[config.mk]
export PLATFORM = asap7
export DESIGN_NAME = decode_cycle_flat
export DESIGN_NICKNAME = d
export VERILOG_FILES = /design/src/rtl/decode_cycle_if.sv /design/src/rtl/decode_cycle.sv /design/src/flat_wrapper.sv
export SDC_FILE = /design/constraint.sdc
export NUM_CORES = 2
export LEC_CHECK = 0
export BUFFER_PORTS_ARGS = -buffer_cell BUFx2_ASAP7_75t_R
export CELL_PAD_IN_SITES_DETAIL_PLACEMENT = 2
export CELL_PAD_IN_SITES_GLOBAL_PLACEMENT = 2
export CORE_MARGIN = 2
export CORE_UTILIZATION = 40
export CORNER = BC
export CTS_CLUSTER_SIZE = 30
export DETAILED_ROUTE_END_ITERATION = 8
export PLACE_DENSITY_LB_ADDON = 0.1
export SLEW_MARGIN = 0
export SYNTH_ARGS = -nofsm -noshare
export SYNTH_HDL_FRONTEND = slang
export SYNTH_SLANG_ARGS = --single-unit
[constraint.sdc]
# times in ps, capacitances in fF
create_clock -name clk -period 458 [get_ports clk]
set_input_delay 22.9 -clock clk [delete_from_list [all_inputs] [get_ports clk]]
set_output_delay 22.9 -clock clk [all_outputs]
set_load 5 [all_outputs]
[src/rtl/decode_cycle_if.sv]
// IF/ID inputs, writeback port and ID/EX outputs of the decode stage, grouped as one bundle.
// The decode stage uses the slave modport; whatever drives fetch and writeback uses master.
interface decode_cycle_if;
  logic [31:0] InstrD;
  logic [31:0] PCD;
  logic [31:0] PCPlus4D;
  logic        RegWriteW;
  logic [4:0]  RDW;
  logic [31:0] ResultW;
  logic        FlushE;

  logic        RegWriteE;
  logic        MemWriteE;
  logic        ALUSrcE;
  logic        ResultSrcE;
  logic        BranchE;
  logic [2:0]  ALUControlE;
  logic [31:0] RD1_E;
  logic [31:0] RD2_E;
  logic [31:0] Imm_Ext_E;
  logic [4:0]  RS1_E;
  logic [4:0]  RS2_E;
  logic [4:0]  RD_E;
  logic [31:0] PCE;
  logic [31:0] PCPlus4E;

  modport master (
    output InstrD, PCD, PCPlus4D, RegWriteW, RDW, ResultW, FlushE,
    input  RegWriteE, MemWriteE, ALUSrcE, ResultSrcE, BranchE, ALUControlE,
    input  RD1_E, RD2_E, Imm_Ext_E, RS1_E, RS2_E, RD_E, PCE, PCPlus4E
  );

  modport slave (
    input  InstrD, PCD, PCPlus4D, RegWriteW, RDW, ResultW, FlushE,
    output RegWriteE, MemWriteE, ALUSrcE, ResultSrcE, BranchE, ALUControlE,
    output RD1_E, RD2_E, Imm_Ext_E, RS1_E, RS2_E, RD_E, PCE, PCPlus4E
  );
endinterface

[src/rtl/decode_cycle.sv]
// Decode stage of the five-stage RISC-V pipeline: main/ALU decode, immediate generation,
// 32x32 register file with write-through, and the ID/EX pipeline register.
module decode_cycle (
  input  logic           clk,
  input  logic           rst,
  decode_cycle_if.slave  bus
);

  typedef enum logic [2:0] {
    AluAdd = 3'b000,
    AluSub = 3'b001,
    AluAnd = 3'b010,
    AluOr  = 3'b011,
    AluSlt = 3'b101
  } alu_op_e;

  typedef enum logic [1:0] {ImmNone, ImmI, ImmS, ImmB} imm_sel_e;

  localparam logic [6:0] OpLw   = 7'b0000011;
  localparam logic [6:0] OpSw   = 7'b0100011;
  localparam logic [6:0] OpR    = 7'b0110011;
  localparam logic [6:0] OpIAlu = 7'b0010011;
  localparam logic [6:0] OpBeq  = 7'b1100011;

  logic [6:0]  opcode;
  logic [4:0]  rs1, rs2, rd;
  logic [2:0]  funct3;
  logic        funct7b5;

  assign opcode   = bus.InstrD[6:0];
  assign rs1      = bus.InstrD[19:15];
  assign rs2      = bus.InstrD[24:20];
  assign rd       = bus.InstrD[11:7];
  assign funct3   = bus.InstrD[14:12];
  assign funct7b5 = bus.InstrD[30];

  logic        reg_write, mem_write, alu_src, result_src, branch;
  logic        arith;
  alu_op_e     alu_op;
  imm_sel_e    imm_sel;
  logic [31:0] imm_ext;

  always_comb begin
    reg_write  = 1'b0;
    mem_write  = 1'b0;
    alu_src    = 1'b0;
    result_src = 1'b0;
    branch     = 1'b0;
    arith      = 1'b0;
    alu_op     = AluAdd;
    imm_sel    = ImmNone;
    case (opcode)
      OpLw: begin
        reg_write  = 1'b1;
        alu_src    = 1'b1;
        result_src = 1'b1;
        imm_sel    = ImmI;
      end
      OpSw: begin
        mem_write = 1'b1;
        alu_src   = 1'b1;
        imm_sel   = ImmS;
      end
      OpR: begin
        reg_write = 1'b1;
        arith     = 1'b1;
      end
      OpIAlu: begin
        reg_write = 1'b1;
        alu_src   = 1'b1;
        arith     = 1'b1;
        imm_sel   = ImmI;
      end
      OpBeq: begin
        branch  = 1'b1;
        alu_op  = AluSub;
        imm_sel = ImmB;
      end
      default: ;
    endcase

    if (arith) begin
      case (funct3)
        3'b000:  alu_op = (opcode == OpR && funct7b5) ? AluSub : AluAdd;
        3'b111:  alu_op = AluAnd;
        3'b110:  alu_op = AluOr;
        3'b010:  alu_op = AluSlt;
        default: alu_op = AluAdd;
      endcase
    end

    case (imm_sel)
      ImmI:    imm_ext = {{20{bus.InstrD[31]}}, bus.InstrD[31:20]};
      ImmS:    imm_ext = {{20{bus.InstrD[31]}}, bus.InstrD[31:25], bus.InstrD[11:7]};
      ImmB:    imm_ext = {{19{bus.InstrD[31]}}, bus.InstrD[31], bus.InstrD[7],
                          bus.InstrD[30:25], bus.InstrD[11:8], 1'b0};
      default: imm_ext = '0;
    endcase
  end

  // Register file; entry 0 is never written so it stays zero from reset.
  logic [31:0] rf_q [32];
  logic        rf_we;

  assign rf_we = bus.RegWriteW && (bus.RDW != 5'd0);

  always_ff @(posedge clk or negedge rst) begin
    if (!rst) begin
      for (int i = 0; i < 32; i++) rf_q[i] <= '0;
    end else if (rf_we) begin
      rf_q[bus.RDW] <= bus.ResultW;
    end
  end

  logic [31:0] rd1, rd2;

  always_comb begin
    rd1 = '0;
    rd2 = '0;
    if (rs1 != 5'd0) rd1 = (rf_we && bus.RDW == rs1) ? bus.ResultW : rf_q[rs1];
    if (rs2 != 5'd0) rd2 = (rf_we && bus.RDW == rs2) ? bus.ResultW : rf_q[rs2];
  end

  // ID/EX register; a flush squashes only the control fields.
  logic [4:0]  ctrl_d, ctrl_q;
  logic [2:0]  alu_ctrl_d, alu_ctrl_q;
  logic [31:0] rd1_q, rd2_q, imm_q, pc_q, pc4_q;
  logic [4:0]  rs1_q, rs2_q, rd_q;

  always_comb begin
    ctrl_d     = {reg_write, mem_write, alu_src, result_src, branch};
    alu_ctrl_d = alu_op;
    if (bus.FlushE) begin
      ctrl_d     = '0;
      alu_ctrl_d = '0;
    end
  end

  always_ff @(posedge clk or negedge rst) begin
    if (!rst) begin
      ctrl_q     <= '0;
      alu_ctrl_q <= '0;
      rd1_q      <= '0;
      rd2_q      <= '0;
      imm_q      <= '0;
      rs1_q      <= '0;
      rs2_q      <= '0;
      rd_q       <= '0;
      pc_q       <= '0;
      pc4_q      <= '0;
    end else begin
      ctrl_q     <= ctrl_d;
      alu_ctrl_q <= alu_ctrl_d;
      rd1_q      <= rd1;
      rd2_q      <= rd2;
      imm_q      <= imm_ext;
      rs1_q      <= rs1;
      rs2_q      <= rs2;
      rd_q       <= rd;
      pc_q       <= bus.PCD;
      pc4_q      <= bus.PCPlus4D;
    end
  end

  assign {bus.RegWriteE, bus.MemWriteE, bus.ALUSrcE, bus.ResultSrcE, bus.BranchE} = ctrl_q;
  assign bus.ALUControlE = alu_ctrl_q;
  assign bus.RD1_E       = rd1_q;
  assign bus.RD2_E       = rd2_q;
  assign bus.Imm_Ext_E   = imm_q;
  assign bus.RS1_E       = rs1_q;
  assign bus.RS2_E       = rs2_q;
  assign bus.RD_E        = rd_q;
  assign bus.PCE         = pc_q;
  assign bus.PCPlus4E    = pc4_q;

endmodule

[src/flat_wrapper.sv]
// flat-port wrapper written by rule: the top's interface ports become plain ports
module decode_cycle_flat 
  (clk, rst, bus_InstrD, bus_PCD, bus_PCPlus4D, bus_RegWriteW, bus_RDW, bus_ResultW, bus_FlushE, bus_RegWriteE, bus_MemWriteE, bus_ALUSrcE, bus_ResultSrcE, bus_BranchE, bus_ALUControlE, bus_RD1_E, bus_RD2_E, bus_Imm_Ext_E, bus_RS1_E, bus_RS2_E, bus_RD_E, bus_PCE, bus_PCPlus4E);
  decode_cycle_if bus_i ();
  input  logic clk;
  input  logic rst;
  input wire logic [$bits(bus_i.InstrD)-1:0] bus_InstrD;
  input wire logic [$bits(bus_i.PCD)-1:0] bus_PCD;
  input wire logic [$bits(bus_i.PCPlus4D)-1:0] bus_PCPlus4D;
  input wire logic [$bits(bus_i.RegWriteW)-1:0] bus_RegWriteW;
  input wire logic [$bits(bus_i.RDW)-1:0] bus_RDW;
  input wire logic [$bits(bus_i.ResultW)-1:0] bus_ResultW;
  input wire logic [$bits(bus_i.FlushE)-1:0] bus_FlushE;
  output wire logic [$bits(bus_i.RegWriteE)-1:0] bus_RegWriteE;
  output wire logic [$bits(bus_i.MemWriteE)-1:0] bus_MemWriteE;
  output wire logic [$bits(bus_i.ALUSrcE)-1:0] bus_ALUSrcE;
  output wire logic [$bits(bus_i.ResultSrcE)-1:0] bus_ResultSrcE;
  output wire logic [$bits(bus_i.BranchE)-1:0] bus_BranchE;
  output wire logic [$bits(bus_i.ALUControlE)-1:0] bus_ALUControlE;
  output wire logic [$bits(bus_i.RD1_E)-1:0] bus_RD1_E;
  output wire logic [$bits(bus_i.RD2_E)-1:0] bus_RD2_E;
  output wire logic [$bits(bus_i.Imm_Ext_E)-1:0] bus_Imm_Ext_E;
  output wire logic [$bits(bus_i.RS1_E)-1:0] bus_RS1_E;
  output wire logic [$bits(bus_i.RS2_E)-1:0] bus_RS2_E;
  output wire logic [$bits(bus_i.RD_E)-1:0] bus_RD_E;
  output wire logic [$bits(bus_i.PCE)-1:0] bus_PCE;
  output wire logic [$bits(bus_i.PCPlus4E)-1:0] bus_PCPlus4E;
  assign bus_i.InstrD = bus_InstrD;
  assign bus_i.PCD = bus_PCD;
  assign bus_i.PCPlus4D = bus_PCPlus4D;
  assign bus_i.RegWriteW = bus_RegWriteW;
  assign bus_i.RDW = bus_RDW;
  assign bus_i.ResultW = bus_ResultW;
  assign bus_i.FlushE = bus_FlushE;
  assign bus_RegWriteE = bus_i.RegWriteE;
  assign bus_MemWriteE = bus_i.MemWriteE;
  assign bus_ALUSrcE = bus_i.ALUSrcE;
  assign bus_ResultSrcE = bus_i.ResultSrcE;
  assign bus_BranchE = bus_i.BranchE;
  assign bus_ALUControlE = bus_i.ALUControlE;
  assign bus_RD1_E = bus_i.RD1_E;
  assign bus_RD2_E = bus_i.RD2_E;
  assign bus_Imm_Ext_E = bus_i.Imm_Ext_E;
  assign bus_RS1_E = bus_i.RS1_E;
  assign bus_RS2_E = bus_i.RS2_E;
  assign bus_RD_E = bus_i.RD_E;
  assign bus_PCE = bus_i.PCE;
  assign bus_PCPlus4E = bus_i.PCPlus4E;
  decode_cycle u_core (.clk(clk), .rst(rst), .bus(bus_i));
endmodule
==> impl_summary.log <==
INFO  metric setup_viol = 0
INFO  metric run_status = finished with violations
INFO  metric worstSkewPairLatency = 86 ps
INFO  metric max_stage_delay = 110 ps
INFO  metric rsz0062_at_grt = no
INFO  metric route.detailed.wl_per_inst = 4.16 um
INFO  metric vias = 86.9k
INFO  metric maximum_capacitance_violations = 0
INFO  metric num_antenna_cells = 0
INFO  metric synth.distinct_cells = 37
INFO  metric h-tree-depth = 3
INFO  metric globalplace.congestion = 0.591
INFO  metric synthesis.instances = 7574
INFO  metric wire_length_of_the_first_global_routing_pass = 55800 um
INFO  metric detailroute.wirelength.m3 = 20200 um
INFO  metric dp_slack = 84.3 ps
INFO  metric grt_start_max_net_pins = 102
INFO  metric ir_drop = 0.00456 V
INFO  metric placement.io_buffers = 319
INFO  metric sequential_fraction_of_the_synthesis_area = 0.438
INFO  metric max-clock-path-buffers = 3
INFO  metric final_hold_viol_count = 0
INFO  metric post-route-period-util = 0.861
INFO  metric cts_resized = 0
INFO  metric fp-row-count = 184
INFO  metric layout-drive-gt1-share = 0.296
INFO  metric die_width = 54.0 um
INFO  metric final.setup.tns = 0 ps
INFO  metric powerDensity = 11500 nW/um^2
INFO  metric worstMarginPinSlew = 342 ps
INFO  metric leakage = 597 nW
INFO  metric detailedRoute.firstIterationViolations = 2397
INFO  metric pin_count = 320
INFO  metric drc = 0
INFO  metric avgViaCountPerCell = 8.78
INFO  metric worst_clock_skew_on_the_final_layout = 10.7 ps
INFO  metric place_hpwl = 23900 um
INFO  metric critical_path_peak_fanout = 98
INFO  metric crit_path_cell_trace = BUFx2 -> BUFx8 -> INVx3 -> AND2x2 -> AO221x1 -> AND3x1 -> OR3x1 -> OA211x2
INFO  metric grt_usage = 0.163
INFO  metric failed_checks = slew limit
INFO  metric avg_cell_area_syn = 0.132 sq um
INFO  metric worst-endpoint-required = 520 ps
INFO  metric detailedRoute.firstPassIterationCount = 6
INFO  metric fillCellCount = 16.3k
INFO  metric number_of_global_route_vias_before_repair = 75.1k
INFO  metric combined_area_of_the_multi_input_logic_cells = 475 sq um
INFO  metric worst_hold_path_type = input pin to flip-flop
INFO  metric area_growth_syn_to_layout = 15.2%
INFO  metric synth_ff_type = DFFASRHQNx1
INFO  metric m2Wirelength = 14800 um
INFO  metric wirelength = 41100 um
INFO  metric placeableCoreArea = 2480 sq um
INFO  metric cts_num_sinks = 1156
INFO  metric critPathKind = input pin to flip-flop
INFO  metric worst_setup_path_start_kind = input pin
INFO  metric cts_tree = built
INFO  metric final_antenna_net_count = 0
INFO  metric cp_data_arrival_time = 457 ps
INFO  metric finalWorstSetupSlack = 63.7 ps
INFO  metric dr_wl_m4 = 5200 um
INFO  metric top_layer_used = M7
INFO  metric fp.dieArea = 2910 sq um
INFO  metric cts_root_buf = BUFx16f
INFO  metric ys_seq_elements = 1156
INFO  metric area_of_the_mapped_netlist = 1000 sq um
INFO  metric die_height = 54.0 um
INFO  metric standard_cell_with_the_maximum_stage_delay_on_the_critical_path = INVx3
INFO  metric area.sequential = 438 sq um
INFO  metric slew_limit_fails = 35
INFO  metric initial_core_util = 0.403
INFO  metric slew_headroom = -0.0696
INFO  metric crit_path_end_kind = flip-flop
INFO  metric worstPathBufferInverterCount = 3
INFO  metric family_with_the_most_delay_on_the_worst_path = buffers and inverters
INFO  metric cts_made_buffers = 69
INFO  metric yosysWarningCount = 1
INFO  metric top_achievable_clock_speed = 2.54 GHz
INFO  metric nNetsFinal = 9521
INFO  metric grt_overflow = 0
INFO  metric clk_transition_reported_paths = 13 ps
INFO  metric share_of_flip_flops_with_an_asynchronous_set_or_reset_after_synthesis = 1.00
INFO  metric final_period_minus_worst_setup_slack = 394 ps
[worst reg2reg max path: stages, from the launching register on]
cell and delay, ps:
DFFASRHQNx1 54, NAND2x1 9, OA211x2 33, OR3x1 21, AND3x1 20, OR4x1 37, AO32x1 29
[stage by stage]
step                      instance area [sq um]   util  power, mW  hold WS, ps  instances
after floorplan                            1050      -       8.57         6.00       8729
final                                      1150  0.464       13.3         14.7       9891
after global placement                     1060  0.426       9.21         24.0       8995
after global routing                       1150  0.464       13.6         9.74       9891
after CTS                                  1150  0.464       13.2       0.0462       9890
after detailed placement                   1060  0.426       9.27         24.1       8996
[flip-flops by register name (all words and copies together) (netlist names)]
| register | cells |
|---|---|
| u_core.bus.RD1_E | 32 |
| u_core.bus.RD2_E | 32 |
| u_core.bus.PCE | 32 |
| u_core.rf_q | 992 |
| u_core.bus.ALUControlE | 3 |
| u_core.bus.RS1_E | 5 |
| u_core.ctrl_q | 5 |
| u_core.bus.Imm_Ext_E | 13 |
| u_core.bus.RD_E | 5 |
| u_core.bus.RS2_E | 5 |
| u_core.bus.PCPlus4E | 32 |
[worst paths after layout]
path	start	endpoint	slack [ps]	depth (start not counted)
max	bus_InstrD[15]	u_core.bus.RD1_E[29]	64	8
min	bus_InstrD[22]	u_core.bus.RS2_E[2]	15	2
max reg2reg	u_core.rf_q[222]	u_core.bus.RD1_E[30]	245	6
min reg2reg	u_core.rf_q[976]	u_core.rf_q[976]	51	2
max in group asynchronous	rst	u_core.rf_q[512]	293	5
min in group asynchronous	rst	u_core.bus.Imm_Ext_E[3]	26	5
[placed cells by master (no fill, tap or decap), types with 223 or more instances in the layout]
master       instances
BUFx2             1102
NAND2x1            765
AO21x1            1232
TIEHIx1           1156
NOR2x1             964
OA21x2             249
AND3x1             223
INVx1              701
OA211x2            738
DFFASRHQNx1       1156
[routing by layer]
metal / global-route usage / vias to the layer above
M7: 0 / -
M6: 0 / 4
M5: 0.0264 / 13
M4: 0.0481 / 573
M3: 0.338 / 6717
M2: 0.380 / 51700
M1: - / 27800
[Yosys cell counts, types with 5 or more instances]
| cell type | n | share of area |
|---|---|---|
| OAI22x1 | 22 | 0.0032 |
| AO221x1 | 31 | 0.0045 |
| INVx1 | 706 | 0.031 |
| BUFx6f | 7 | 0.0010 |
| AND5x1 | 5 | 0.00058 |
| DFFASRHQNx1 | 1156 | 0.44 |
| BUFx3 | 48 | 0.0042 |
| AND3x1 | 230 | 0.020 |
| OR3x1 | 154 | 0.013 |
| NAND2x1 | 765 | 0.067 |
| OA31x2 | 22 | 0.0048 |
| AND4x1 | 9 | 0.00092 |
| OR2x2 | 79 | 0.0069 |
| AOI211x1 | 11 | 0.0019 |
| AO33x2 | 11 | 0.0016 |
| OR4x1 | 114 | 0.012 |
| XNOR2x2 | 10 | 0.0016 |
| BUFx4f | 5 | 0.00058 |
| OA211x2 | 738 | 0.086 |
| NOR2x1 | 965 | 0.084 |
| AO32x1 | 20 | 0.0023 |
| OA21x2 | 249 | 0.025 |
| BUFx2 | 689 | 0.050 |
| AO21x1 | 1232 | 0.11 |
| OAI21x1 | 16 | 0.0019 |
| AOI22x1 | 57 | 0.0083 |
| AND2x2 | 207 | 0.018 |
[where the power goes]
part	switching (mW)	leakage, nW	internal (mW)
Combinational	1.84	421	2.11
Sequential	0.955	139	4.55
Clock	1.50	37.4	2.34
Total	4.29	597	9.00
[area by class of cell]
| class | count | area share |
|---|---|---|
| timing repair buffer | 1335 | 0.0918 |
| sequential | 1156 | 0.381 |
| clock inverter | 13 | 0.00115 |
| inverter | 708 | 0.0270 |
| clock buffer | 104 | 0.0312 |
| tap | 461 | 0.0117 |
| tie | 1156 | 0.0439 |
| multi-input combinational | 4958 | 0.413 |
[timing repair]
action,4_1_cts,5_1_grt
hold buffers,777,0
setup buffers,0,0
hold endpoints to repair,1239,0
[kinds of logic (layout without fill, tap and decap cells)]
kind of cell           after synthesis  after routing  synth area share
AO/OA/AOI/OAI                     2416           2416             0.249
other                                1           1156         0.0000438
flip-flops                        1156           1156             0.438
AND/OR/NAND/NOR                   2532           2532             0.224
buffers and inverters             1459           2160            0.0874
XOR/XNOR                            10             10           0.00160
No activity file was read; power rests on OpenSTA's default activity.
